$ cat src/rtl/xor_stream_if.sv
// ============================================================================
//  Module      : xor_stream_if
//  Description : Pin-side bundle of the XOR stream engine: serial load inputs,
//                serial ciphertext output and status flags.
//  Revision    : 1.0 - initial release
// ============================================================================
`default_nettype none

interface xor_stream_if;
    logic ena;
    logic iData_in;
    logic iKey_flag;
    logic iMsg_flag;
    logic iMode;
    logic oData_out;
    logic oData_flag;
    logic oBusy;
    logic oKey_valid;
    logic oError;

    modport master (
        output ena,
        output iData_in,
        output iKey_flag,
        output iMsg_flag,
        output iMode,
        input  oData_out,
        input  oData_flag,
        input  oBusy,
        input  oKey_valid,
        input  oError
    );

    modport slave (
        input  ena,
        input  iData_in,
        input  iKey_flag,
        input  iMsg_flag,
        input  iMode,
        output oData_out,
        output oData_flag,
        output oBusy,
        output oKey_valid,
        output oError
    );
endinterface

`default_nettype wire

$ cat src/rtl/xor_stream_engine.sv
// ============================================================================
//  Module      : xor_stream_engine
//  Description : Serial key/message loader, chunked static or rolling XOR
//                encryption, and MSB-first serial ciphertext output.
//  Revision    : 1.0 - initial release
// ============================================================================
`default_nettype none

module xor_stream_engine #(
    parameter int MSG_SIZE = 64,
    parameter int KEY_SIZE = 8
) (
    input  logic        clk,
    input  logic        rst,
    xor_stream_if.slave bus
);

    localparam int N_CHUNKS = MSG_SIZE / KEY_SIZE;
    localparam int KCNT_W   = $clog2(KEY_SIZE) + 1;
    localparam int MCNT_W   = $clog2(MSG_SIZE) + 1;
    localparam int CCNT_W   = $clog2(N_CHUNKS) + 1;

    localparam logic [1:0] c_IDLE    = 2'd0;
    localparam logic [1:0] c_ENCRYPT = 2'd1;
    localparam logic [1:0] c_SHIFT   = 2'd2;

    localparam logic [KCNT_W-1:0] c_KEY_FULL   = KCNT_W'(KEY_SIZE);
    localparam logic [KCNT_W-1:0] c_KCNT_ONE   = KCNT_W'(1);
    localparam logic [MCNT_W-1:0] c_MSG_FULL   = MCNT_W'(MSG_SIZE);
    localparam logic [MCNT_W-1:0] c_MCNT_ONE   = MCNT_W'(1);
    localparam logic [MCNT_W-1:0] c_BIT_LAST   = MCNT_W'(MSG_SIZE - 1);
    localparam logic [CCNT_W-1:0] c_CHUNK_LAST = CCNT_W'(N_CHUNKS - 1);
    localparam logic [CCNT_W-1:0] c_CCNT_ONE   = CCNT_W'(1);

    logic [1:0]          state_q,     state_d;
    logic [KEY_SIZE-1:0] key_q,       key_d;
    logic [KEY_SIZE-1:0] wkey_q,      wkey_d;
    logic [KCNT_W-1:0]   key_cnt_q,   key_cnt_d;
    logic                key_valid_q, key_valid_d;
    logic                key_prev_q,  key_prev_d;
    logic [MSG_SIZE-1:0] msg_q,       msg_d;
    logic [MCNT_W-1:0]   msg_cnt_q,   msg_cnt_d;
    logic                msg_prev_q,  msg_prev_d;
    logic                mode_q,      mode_d;
    logic [MSG_SIZE-1:0] ct_q,        ct_d;
    logic [CCNT_W-1:0]   chunk_q,     chunk_d;
    logic [MCNT_W-1:0]   bit_q,       bit_d;
    logic                data_out_q,  data_out_d;
    logic                data_flag_q, data_flag_d;
    logic                error_q,     error_d;

    logic                w_key_first;
    logic                w_key_take;
    logic [KCNT_W-1:0]   w_key_next;
    logic [KEY_SIZE-1:0] w_key_shift;
    logic                w_msg_first;
    logic                w_msg_take;
    logic [MCNT_W-1:0]   w_msg_next;
    logic [MSG_SIZE-1:0] w_msg_shift;
    logic                w_flag_rise;
    logic [KEY_SIZE-1:0] w_wkey_rot;
    logic [MSG_SIZE-1:0] w_ct_next;

    // A burst restarts on the first flagged cycle after the flag was low;
    // once the counter is full, further bits of the same burst are dropped.
    assign w_key_first = ~key_prev_q;
    assign w_key_take  = w_key_first | (key_cnt_q < c_KEY_FULL);
    assign w_key_next  = (w_key_first ? '0 : key_cnt_q) + c_KCNT_ONE;
    assign w_key_shift = (key_q << 1) | KEY_SIZE'(bus.iData_in);

    assign w_msg_first = ~msg_prev_q;
    assign w_msg_take  = w_msg_first | (msg_cnt_q < c_MSG_FULL);
    assign w_msg_next  = (w_msg_first ? '0 : msg_cnt_q) + c_MCNT_ONE;
    assign w_msg_shift = (msg_q << 1) | MSG_SIZE'(bus.iData_in);

    assign w_flag_rise = (bus.iKey_flag & ~key_prev_q) | (bus.iMsg_flag & ~msg_prev_q);

    // The message register is consumed from the top, so the ciphertext fills
    // from the bottom and ends with chunk 0 in the most significant position.
    assign w_ct_next = (ct_q << KEY_SIZE)
                     | MSG_SIZE'(msg_q[MSG_SIZE-1 -: KEY_SIZE] ^ wkey_q);

    generate
        if (KEY_SIZE > 1) begin : g_rot_multi
            assign w_wkey_rot = {wkey_q[KEY_SIZE-2:0], wkey_q[KEY_SIZE-1]};
        end else begin : g_rot_single
            assign w_wkey_rot = wkey_q;
        end
    endgenerate

    always_comb begin
        state_d     = state_q;
        key_d       = key_q;
        wkey_d      = wkey_q;
        key_cnt_d   = key_cnt_q;
        key_valid_d = key_valid_q;
        key_prev_d  = key_prev_q;
        msg_d       = msg_q;
        msg_cnt_d   = msg_cnt_q;
        msg_prev_d  = msg_prev_q;
        mode_d      = mode_q;
        ct_d        = ct_q;
        chunk_d     = chunk_q;
        bit_d       = bit_q;
        data_out_d  = data_out_q;
        data_flag_d = data_flag_q;
        error_d     = error_q;

        if (bus.ena) begin
            key_prev_d = bus.iKey_flag;
            msg_prev_d = bus.iMsg_flag;
            error_d    = 1'b0;

            case (state_q)
                c_IDLE: begin
                    data_out_d  = 1'b0;
                    data_flag_d = 1'b0;
                    if (bus.iKey_flag && bus.iMsg_flag) begin
                        error_d = 1'b1;
                    end else if (bus.iKey_flag) begin
                        if (w_key_take) begin
                            key_d       = w_key_shift;
                            key_cnt_d   = w_key_next;
                            key_valid_d = (w_key_next == c_KEY_FULL);
                        end
                    end else if (bus.iMsg_flag && w_msg_take) begin
                        msg_d     = w_msg_shift;
                        msg_cnt_d = w_msg_next;
                        if (w_msg_next == c_MSG_FULL) begin
                            if (key_valid_q) begin
                                mode_d  = bus.iMode;
                                wkey_d  = key_q;
                                chunk_d = '0;
                                state_d = c_ENCRYPT;
                            end else begin
                                error_d = 1'b1;
                            end
                        end
                    end
                end

                c_ENCRYPT: begin
                    error_d = w_flag_rise;
                    msg_d   = msg_q << KEY_SIZE;
                    ct_d    = w_ct_next;
                    if (mode_q) begin
                        wkey_d = w_wkey_rot;
                    end
                    if (chunk_q == c_CHUNK_LAST) begin
                        chunk_d = '0;
                        bit_d   = '0;
                        state_d = c_SHIFT;
                    end else begin
                        chunk_d = chunk_q + c_CCNT_ONE;
                    end
                end

                c_SHIFT: begin
                    error_d     = w_flag_rise;
                    data_out_d  = ct_q[MSG_SIZE-1];
                    data_flag_d = 1'b1;
                    ct_d        = ct_q << 1;
                    // The last bit leaves while the FSM returns to IDLE; the
                    // flag drops on the following IDLE cycle.
                    if (bit_q == c_BIT_LAST) begin
                        bit_d   = '0;
                        state_d = c_IDLE;
                    end else begin
                        bit_d = bit_q + c_MCNT_ONE;
                    end
                end

                default: begin
                    state_d = c_IDLE;
                end
            endcase
        end
    end

    always_ff @(posedge clk or posedge rst) begin
        if (rst) begin
            state_q     <= c_IDLE;
            key_q       <= '0;
            wkey_q      <= '0;
            key_cnt_q   <= '0;
            key_valid_q <= 1'b0;
            key_prev_q  <= 1'b0;
            msg_q       <= '0;
            msg_cnt_q   <= '0;
            msg_prev_q  <= 1'b0;
            mode_q      <= 1'b0;
            ct_q        <= '0;
            chunk_q     <= '0;
            bit_q       <= '0;
            data_out_q  <= 1'b0;
            data_flag_q <= 1'b0;
            error_q     <= 1'b0;
        end else begin
            state_q     <= state_d;
            key_q       <= key_d;
            wkey_q      <= wkey_d;
            key_cnt_q   <= key_cnt_d;
            key_valid_q <= key_valid_d;
            key_prev_q  <= key_prev_d;
            msg_q       <= msg_d;
            msg_cnt_q   <= msg_cnt_d;
            msg_prev_q  <= msg_prev_d;
            mode_q      <= mode_d;
            ct_q        <= ct_d;
            chunk_q     <= chunk_d;
            bit_q       <= bit_d;
            data_out_q  <= data_out_d;
            data_flag_q <= data_flag_d;
            error_q     <= error_d;
        end
    end

    assign bus.oData_out  = data_out_q;
    assign bus.oData_flag = data_flag_q;
    assign bus.oBusy      = (state_q == c_ENCRYPT) || (state_q == c_SHIFT);
    assign bus.oKey_valid = key_valid_q;
    assign bus.oError     = error_q;

endmodule

`default_nettype wire

$ cat src/flat_wrapper.sv
// flat-port wrapper written by rule: the top's interface ports become plain ports
module xor_stream_engine_flat 
#(
    parameter int MSG_SIZE = 64,
    parameter int KEY_SIZE = 8
)
  (clk, rst, bus_ena, bus_iData_in, bus_iKey_flag, bus_iMsg_flag, bus_iMode, bus_oData_out, bus_oData_flag, bus_oBusy, bus_oKey_valid, bus_oError);
  xor_stream_if bus_i ();
  input  logic clk;
  input  logic rst;
  input wire logic [$bits(bus_i.ena)-1:0] bus_ena;
  input wire logic [$bits(bus_i.iData_in)-1:0] bus_iData_in;
  input wire logic [$bits(bus_i.iKey_flag)-1:0] bus_iKey_flag;
  input wire logic [$bits(bus_i.iMsg_flag)-1:0] bus_iMsg_flag;
  input wire logic [$bits(bus_i.iMode)-1:0] bus_iMode;
  output wire logic [$bits(bus_i.oData_out)-1:0] bus_oData_out;
  output wire logic [$bits(bus_i.oData_flag)-1:0] bus_oData_flag;
  output wire logic [$bits(bus_i.oBusy)-1:0] bus_oBusy;
  output wire logic [$bits(bus_i.oKey_valid)-1:0] bus_oKey_valid;
  output wire logic [$bits(bus_i.oError)-1:0] bus_oError;
  assign bus_i.ena = bus_ena;
  assign bus_i.iData_in = bus_iData_in;
  assign bus_i.iKey_flag = bus_iKey_flag;
  assign bus_i.iMsg_flag = bus_iMsg_flag;
  assign bus_i.iMode = bus_iMode;
  assign bus_oData_out = bus_i.oData_out;
  assign bus_oData_flag = bus_i.oData_flag;
  assign bus_oBusy = bus_i.oBusy;
  assign bus_oKey_valid = bus_i.oKey_valid;
  assign bus_oError = bus_i.oError;
  xor_stream_engine #(.MSG_SIZE(MSG_SIZE), .KEY_SIZE(KEY_SIZE)) u_core (.clk(clk), .rst(rst), .bus(bus_i));
endmodule
$ cat config.mk
export PLATFORM = ihp-sg13g2
export DESIGN_NAME = xor_stream_engine_flat
export DESIGN_NICKNAME = d
export VERILOG_FILES = /design/src/rtl/xor_stream_if.sv /design/src/rtl/xor_stream_engine.sv /design/src/flat_wrapper.sv
export SDC_FILE = /design/constraint.sdc
export NUM_CORES = 1
export LEC_CHECK = 0
export ABC_AREA = 1
export BUFFER_PORTS_ARGS = -buffer_cell sg13g2_buf_4
export CORE_AREA = 18 18 228 231
export CTS_CLUSTER_DIAMETER = 30
export DETAILED_ROUTE_END_ITERATION = 12
export DIE_AREA = 0 0 246 249
export PLACE_DENSITY_LB_ADDON = 0.08
export SYNTH_ARGS = -nofsm -noshare
export SYNTH_HDL_FRONTEND = slang
export SYNTH_SLANG_ARGS = --single-unit
$ cat constraint.sdc
create_clock -name clk -period 4.5 [get_ports clk]
set_input_delay 0.675 -clock clk [delete_from_list [all_inputs] [get_ports clk]]
set_output_delay 0.675 -clock clk [all_outputs]
set_load 0.02 [all_outputs]
==> impl_metrics.json, run 1 <==
{
  "p_sw_mw": 1.66,
  "drv_slew": 0,
  "timing.rr.start": "u_core.state_q[1]",
  "grt_setup_unrepaired": "false",
  "post-synth-top-area-fraction": 0.546,
  "clock-root-buffer": "sg13g2_buf_8",
  "synth_area_leader_cell": "sg13g2_dfrbpq_1",
  "final_setup_vio_count": 0,
  "irDropWorstVdd_uv": 4800,
  "period_minus_slack_ns": 2.03,
  "site_rows": 56,
  "ys_ff_latch": 175,
  "slowest_cell_on_crit_path": "sg13g2_a21oi_2",
  "power.share.switching": 0.262,
  "ys_seq_area_frac": 0.546,
  "route.detailed.vias_per_inst": 5.72,
  "via_count_of_the_first_global_routing_pass": 6866,
  "fp.dieH_um": 249,
  "skew_ns": 0.0141,
  "number_of_buffers_inserted_during_clock_tree_synthesis": 49,
  "post_route_cells_drive_above_1_share": 0.0653,
  "worst_slew_pin_slew_ns": 0.318,
  "setup.worst_path.end_class": "flip-flop",
  "total_leakage_power_nw": 1760,
  "grt_start_max_net_pins": 17,
  "power.combinational.fraction": 0.227,
  "worst-r2r-cell-count": 11,
  "synth.yosys.warnings": 1,
  "max_fanout_violation_count": 1,
  "clock_tree.htree_level_count": 5,
  "hold_path_end": "u_core.bit_q[6]",
  "pwr_density_nw_per_um2": 360,
  "clk_latency_ns": 0.38,
  "netlist_top_cells_area": "sg13g2_dfrbpq_1 55%, sg13g2_o21ai_1 14%, sg13g2_nand2_1 11%",
  "antenna_cells": 0,
  "run_status": "finished with violations",
  "p_int_mw": 4.66,
  "cp_slowest_stage_delay_ns": 0.19,
  "power.sequential.fraction": 0.523,
  "synthXorXnorAreaFrac": 0.00832,
  "post-cts-setup-buffer-count": 0,
  "post_synth_and_or_nand_nor_area_fraction": 0.167,
  "num_io_pins": 12,
  "dr.first_iter.drc_count": 283,
  "floorplan.die_area_sq_um": 61300,
  "numClockSinks": 175,
  "post_synth_instance_area_sq_um": 15700,
  "violations": "fanout limit",
  "globalplace.congestion": 0.442,
  "areaGrowthSynthToFinish_pct": 11.9,
  "well_tap_count": 0,
  "grt_antenna_before_repair": 0,
  "global_route_wire_length_before_repair_um": 40300,
  "cp.arrival_ns": 2.27,
  "ant_nets": 0,
  "drc": 0,
  "worstSetupStartpointType": "primary input",
  "fin_crit_sh": 0.451,
  "synthesis.area_per_instance_sq_um": 15.1,
  "dp.final_hpwl_um": 17600,
  "share_of_power_burned_in_the_clock_network": 0.250,
  "max_cap_viol_count": 0,
  "synth_mux_area_frac": 0.00589,
  "post_cts_hold_buffer_count": 0,
  "report.final.hold_viol_count": 0,
  "synth_compound_gate_area_share": 0.183,
  "cts_tree": "built",
  "syn_nets": 1048,
  "final_nets": 1157,
  "max-clock-path-buffers": 3,
  "postSynthCellCount": 1041,
  "worst_hold_startpoint": "u_core.bit_q[6]",
  "worst_hold_slack_ns": 0.275,
  "hold_path_depth": 1,
  "critical_path_peak_fanout": 8,
  "min_path_type": "reg -> reg",
  "clk_pin_slew_ns": 0.03,
  "routedWlPerCell_um": 21.0,
  "wirelength_um": 24400,
  "route.vias.total": 6658,
  "fmax_mhz": 493,
  "port_buffers": 11,
  "overflow": 0,
  "max-slew-margin-rel": 0.873,
  "synth_comb_area_leader": "compound AO/OA/AOI/OAI gates",
  "post_cts_resize_count": 0,
  "r2r_setup_slack_ns": 2.58,
  "crit_chain": "buf_4, inv_2, a21oi_1, inv_1, nor2_1, inv_1, a21oi_2, buf_1, buf_1, buf_1, buf_1, nor2_1, a21oi_1",
  "critical_path.reg2reg.endpoint": "u_core.ct_q[42]",
  "netlist-cell-type-count": 30,
  "fillCellCount": 2823,
  "cp_data_required_time_ns": 4.74,
  "grt.total_usage": 0.0543,
  "placeableCoreArea_sq_um": 44400,
  "initial_core_util": 0.354,
  "timing.setup.critical_path_class": "in -> reg",
  "die_width_um": 246,
  "setup_total_negative_slack_ns": 0,
  "number_of_detailed_routing_iterations_run_before_antenna_repair": 4,
  "timing.critical_path.mode_cell": "sg13g2_buf_1"
}
-- routing by layer --
layer | up-vias | global-route usage | wire length (um)
Metal1 | 3726 | - | -
Metal2 | 2893 | 0.133 | 13400
Metal3 | 39 | 0.0891 | 10800
Metal4 | 0 | 0 | 186
Metal5 | - | 0 | 0
-- cell type report --
cell class,instances,area (sq um),share of cell area
Clock inverter,15,81.6,0.00465
Clock buffer,49,1500,0.0856
Sequential cell,175,8570,0.488
Inverter,127,709,0.0404
Multi-Input combinational cell,672,5720,0.325
Timing Repair Buffer,125,987,0.0562
-- cells by family (layout without fill, tap and decap cells) --
kind of cell / Yosys count / after routing
flip-flops: 175 / 175
XOR/XNOR: 9 / 9
AO/OA/AOI/OAI: 315 / 315
multiplexers: 5 / 5
AND/OR/NAND/NOR: 343 / 343
buffers and inverters: 194 / 316
-- flip-flops by register name (all words and copies together), names as in the netlist, 2 cells and up --
register / cells
u_core.ct_q: 64
u_core.msg_q: 64
u_core.key_q: 8
u_core.wkey_q: 8
u_core.bit_q: 7
u_core.msg_cnt_q: 7
u_core.chunk_q: 4
u_core.key_cnt_q: 4
u_core.state_q: 2
-- power by group through the flow --
| stage | Sequential (mW) | Combinational, mW | Clock (mW) |
|---|---|---|---|
| floorplan | 3.27 | 1.16 | 0 |
| global route | 3.37 | 1.66 | 1.69 |
| CTS | 3.32 | 1.46 | 1.62 |
| global placement | 3.34 | 1.45 | 0 |
| detailed placement | 3.34 | 1.45 | 0 |
| finish | 3.31 | 1.43 | 1.58 |
-- stage by stage --
| stage | util | cells | instance area, sq um | setup slack, ns | power [mW] |
|---|---|---|---|---|---|
| floorplan | - | 1041 | 15700 | 0.644 | 4.44 |
| global placement | 0.360 | 1099 | 16000 | 2.17 | 4.79 |
| detailed placement | 0.360 | 1099 | 16000 | 2.09 | 4.78 |
| CTS | 0.396 | 1163 | 17600 | 2.46 | 6.39 |
| global route | 0.396 | 1163 | 17600 | 2.28 | 6.72 |
| finish | 0.396 | 1163 | 17600 | 2.47 | 6.32 |
-- layout by cell type (no fill, tap or decap) --
| cell | Yosys | layout |
|---|---|---|
| sg13g2_nor2_2 | 1 | 1 |
| sg13g2_nand2_1 | 234 | 234 |
| sg13g2_a21oi_1 | 73 | 73 |
| sg13g2_buf_4 | 11 | 11 |
| sg13g2_o21ai_1 | 238 | 238 |
| sg13g2_a21o_1 | 1 | 1 |
| sg13g2_nand3b_1 | 2 | 2 |
| sg13g2_nor2_1 | 59 | 59 |
| sg13g2_mux2_2 | 1 | 1 |
| sg13g2_nand3_1 | 17 | 17 |
| sg13g2_buf_8 | 5 | 33 |
| sg13g2_buf_1 | 40 | 114 |
| sg13g2_nor2b_2 | 2 | 2 |
| sg13g2_inv_1 | 121 | 136 |
| sg13g2_xnor2_1 | 1 | 1 |
| sg13g2_nand4_1 | 9 | 9 |
| sg13g2_buf_16 | 1 | 16 |
| sg13g2_nor3_1 | 4 | 4 |
| sg13g2_and2_1 | 1 | 1 |
| sg13g2_nor2b_1 | 4 | 4 |
| sg13g2_a21oi_2 | 1 | 1 |
| sg13g2_nand2b_1 | 5 | 5 |
| sg13g2_inv_2 | 4 | 4 |
| sg13g2_inv_4 | 2 | 2 |
| sg13g2_nand2_2 | 5 | 5 |
| sg13g2_a22oi_1 | 2 | 2 |
| sg13g2_mux2_1 | 4 | 4 |
| sg13g2_dfrbpq_1 | 175 | 175 |
| sg13g2_xor2_1 | 8 | 8 |
-- how the worst max path moves through the flow --
stage	cells after the start	slack [ns]	to	from
3_5_place_dp	13	2.09	u_core.msg_q[61]	bus_ena
3_3_place_gp	13	2.17	u_core.msg_q[60]	bus_ena
2_1_floorplan	1	0.64	u_core.bit_q[0]	rst
4_1_cts	13	2.46	u_core.msg_q[61]	bus_ena
5_1_grt	13	2.28	u_core.msg_q[60]	bus_ena
6_report	13	2.47	u_core.msg_q[61]	bus_ena
-- worst max-delay path, delay by kind of cell --
kind                   cells  cell delay, ns
AOI/OAI and AO/OA          3            0.36
buffers and inverters      8            1.00
and+or+nand+nor            2            0.22
-- cells in the mapped netlist --
master             n
sg13g2_nor2_1     59
sg13g2_nand2_1   234
sg13g2_mux2_1      4
sg13g2_xor2_1      8
sg13g2_nor2b_1     4
sg13g2_dfrbpq_1  175
sg13g2_inv_2       4
sg13g2_buf_4      11
sg13g2_xnor2_1     1
sg13g2_and2_1      1
sg13g2_inv_4       2
sg13g2_nor3_1      4
sg13g2_nand3_1    17
sg13g2_mux2_2      1
sg13g2_a22oi_1     2
sg13g2_buf_8       5
sg13g2_nand4_1     9
sg13g2_nor2b_2     2
sg13g2_buf_1      40
sg13g2_a21oi_1    73
sg13g2_buf_16      1
sg13g2_nand2_2     5
sg13g2_a21oi_2     1
sg13g2_nor2_2      1
sg13g2_o21ai_1   238
sg13g2_nand2b_1    5
sg13g2_inv_1     121
sg13g2_a21o_1      1
sg13g2_nand3b_1    2
sg13g2_buf_2      10
(Power assumes the default switching activity.)
==> inputs of run 2 (changes only) <==
==> constraint.sdc (replaced) <==
create_clock -name clk -period 2 [get_ports clk]
set_input_delay 0.3 -clock clk [delete_from_list [all_inputs] [get_ports clk]]
set_output_delay 0.3 -clock clk [all_outputs]
set_load 0.02 [all_outputs]
==> run 2 against run 1 <==
  * The flow still finishes with violations (fanout limit)
  * Final cell count is 1.4% higher
  * Hold slack worse by 0.17 ns
  * Largest cell class unchanged
  * Global-route usage is 0.13 points higher
  * Sequential power is 120% higher
  * Clock skew is 0.0078 ns lower
  * Register-to-register slack worse by 2.1 ns
  * Sequential share of layout area is 0.62 points lower
  * Critical path depth is 3 lower
  * Final area is 1.3% higher
  * Worst setup slack worse by 2.0 ns
  * Die area stayed put
==> impl_metrics.json, run 2 (same netlist as run 1, synthesis figures left out) <==
{
  "min_path_type": "in -> reg",
  "number_of_buffers_inserted_during_clock_tree_synthesis": 49,
  "fp.dieH_um": 249,
  "worst-r2r-cell-count": 10,
  "overflow": 0,
  "drc": 0,
  "critical_path.reg2reg.endpoint": "u_core.msg_q[30]",
  "critPathTopFamily": "buffers and inverters",
  "timing.rr.start": "u_core.state_q[0]",
  "top_flop_regs": "u_core.ct_q: 64 flops, u_core.msg_q: 64 flops",
  "critical_path_peak_fanout": 8,
  "port_buffers": 11,
  "grt.total_usage": 0.0556,
  "final_setup_vio_count": 0,
  "violations": "fanout limit",
  "areaGrowthSynthToFinish_pct": 13.3,
  "via_count_of_the_first_global_routing_pass": 6981,
  "final_common_cell": "sg13g2_o21ai_1",
  "max_fanout_violation_count": 1,
  "site_rows": 56,
  "timing.setup.critical_path_class": "reg -> reg",
  "cts_tree": "built",
  "placeableCoreArea_sq_um": 44400,
  "crit_chain": "inv_2, nor2_2, buf_1, buf_1, buf_1, buf_1, nand2_1, o21ai_1, nand2_1, o21ai_1",
  "globalplace.congestion": 0.439,
  "max-clock-path-buffers": 3,
  "total_leakage_power_nw": 1750,
  "floorplan.die_area_sq_um": 61300,
  "fmax_mhz": 654,
  "worstPathBufferInverterCount": 5,
  "r2r_setup_slack_ns": 0.47,
  "drv_slew": 0,
  "slowest_cell_on_crit_path": "sg13g2_dfrbpq_1",
  "dr.first_iter.drc_count": 225,
  "skew_ns": 0.00627,
  "critical_path.endpoint": "u_core.msg_q[30]",
  "worst_hold_slack_ns": 0.106,
  "wirelength_um": 25000,
  "grt_setup_unrepaired": "false",
  "period_minus_slack_ns": 1.53,
  "initial_core_util": 0.354,
  "pwr_density_nw_per_um2": 804,
  "dpl_cells": 1115,
  "max_cap_viol_count": 0,
  "post_cts_hold_buffer_count": 0,
  "cp.arrival_ns": 1.77,
  "setup.worst_path.end_class": "flip-flop",
  "clock_tree.htree_level_count": 5,
  "numClockSinks": 175,
  "post_route_cells_drive_above_1_share": 0.0789,
  "post_cts_resize_count": 0,
  "report.final.hold_viol_count": 0,
  "most-common-layout-cells": "238 x sg13g2_o21ai_1, 234 x sg13g2_nand2_1, 175 x sg13g2_dfrbpq_1, 135 x sg13g2_inv_1, 114 x sg13g2_buf_1",
  "antenna_cells": 0,
  "grt_antenna_before_repair": 0,
  "timing.critical_path.mode_cell": "sg13g2_buf_1",
  "run_status": "finished with violations",
  "irDropWorstVdd_uv": 48200,
  "ant_nets": 0,
  "num_io_pins": 12,
  "fin_crit_sh": 0.765,
  "worstSetupStartpoint": "u_core.state_q[0]",
  "clk_latency_ns": 0.37,
  "die_width_um": 246,
  "routedWlPerCell_um": 21.2,
  "worst_slew_pin_slew_ns": 0.303,
  "route.vias.total": 6808,
  "global_route_wire_length_before_repair_um": 41300,
  "worstSetupStartpointType": "flip-flop",
  "number_of_detailed_routing_iterations_run_before_antenna_repair": 5,
  "well_tap_count": 0,
  "grt_start_max_net_pins": 17,
  "cp_data_required_time_ns": 2.24,
  "dp.final_hpwl_um": 18300,
  "worst-path-stages": 10,
  "final_nets": 1173,
  "route.detailed.vias_per_inst": 5.77,
  "clk_pin_slew_ns": 0.03,
  "max-slew-margin-rel": 0.879,
  "instances_no_fill": 1179,
  "cp_slowest_stage_delay_ns": 0.25,
  "setup_total_negative_slack_ns": 0,
  "clock-root-buffer": "sg13g2_buf_8",
  "post-cts-setup-buffer-count": 0
}
[run 2: changes by cell type in the layout (fill, tap and decap cells not counted), sizes merged]
cell	previous run	this run
buf	174	190
[run 2: through the flow]
stage | power, mW | cell area, sq um | util | setup slack [ns]
CTS | 14.5 | 17800 | 0.401 | 0.413
global placement | 10.9 | 16200 | 0.365 | 0.385
floorplan | 9.93 | 15700 | - | 0.726
global route | 15.2 | 17800 | 0.401 | 0.275
finish | 14.3 | 17800 | 0.401 | 0.471
detailed placement | 10.9 | 16200 | 0.365 | 0.360
[run 2: how the worst min path moves through the flow]
stage                               start         endpoint  slack [ns]  cells past startpoint
after floorplan           u_core.bit_q[6]  u_core.bit_q[6]        0.26                      1
after global placement    u_core.bit_q[6]  u_core.bit_q[6]        0.27                      1
after detailed placement  u_core.bit_q[6]  u_core.bit_q[6]        0.27                      1
after CTS                       bus_iMode    u_core.mode_q        0.08                      3
after global routing            bus_iMode    u_core.mode_q        0.07                      3
final                        bus_iData_in  u_core.msg_q[0]        0.11                      3
[run 2: area by class of cell]
class	count	area, sq um
clock buffers	49	1500
clock inverters	15	81.6
fillers	2822	26600
inverters	127	715
multi-input cells	672	5720
flip-flops and latches	175	8570
repair buffers	141	1210
[run 2: where the power goes]
part,switching (mW),total (mW),internal (mW)
logic,2.03,3.31,1.29
registers,0.568,7.43,6.86
clock network,1.17,3.57,2.40
total,3.76,14.3,10.5
[run 2: worst reg2reg max path, stage delays in order, from the launching register on]
cell and delay, ns:
sg13g2_dfrbpq_1 0.25, sg13g2_inv_2 0.06, sg13g2_nor2_2 0.08, sg13g2_buf_1 0.18
sg13g2_buf_1 0.22, sg13g2_buf_1 0.18, sg13g2_buf_1 0.18, sg13g2_nand2_1 0.09
sg13g2_o21ai_1 0.05, sg13g2_nand2_1 0.07, sg13g2_o21ai_1 0.04
[run 2: routing by layer]
layer | vias up | wire, um | global-route usage
Metal1 | 3779 | - | -
Metal2 | 2979 | 13800 | 0.137
Metal3 | 48 | 11000 | 0.0905
Metal4 | 2 | 186 | 0
Metal5 | - | 6 | 0
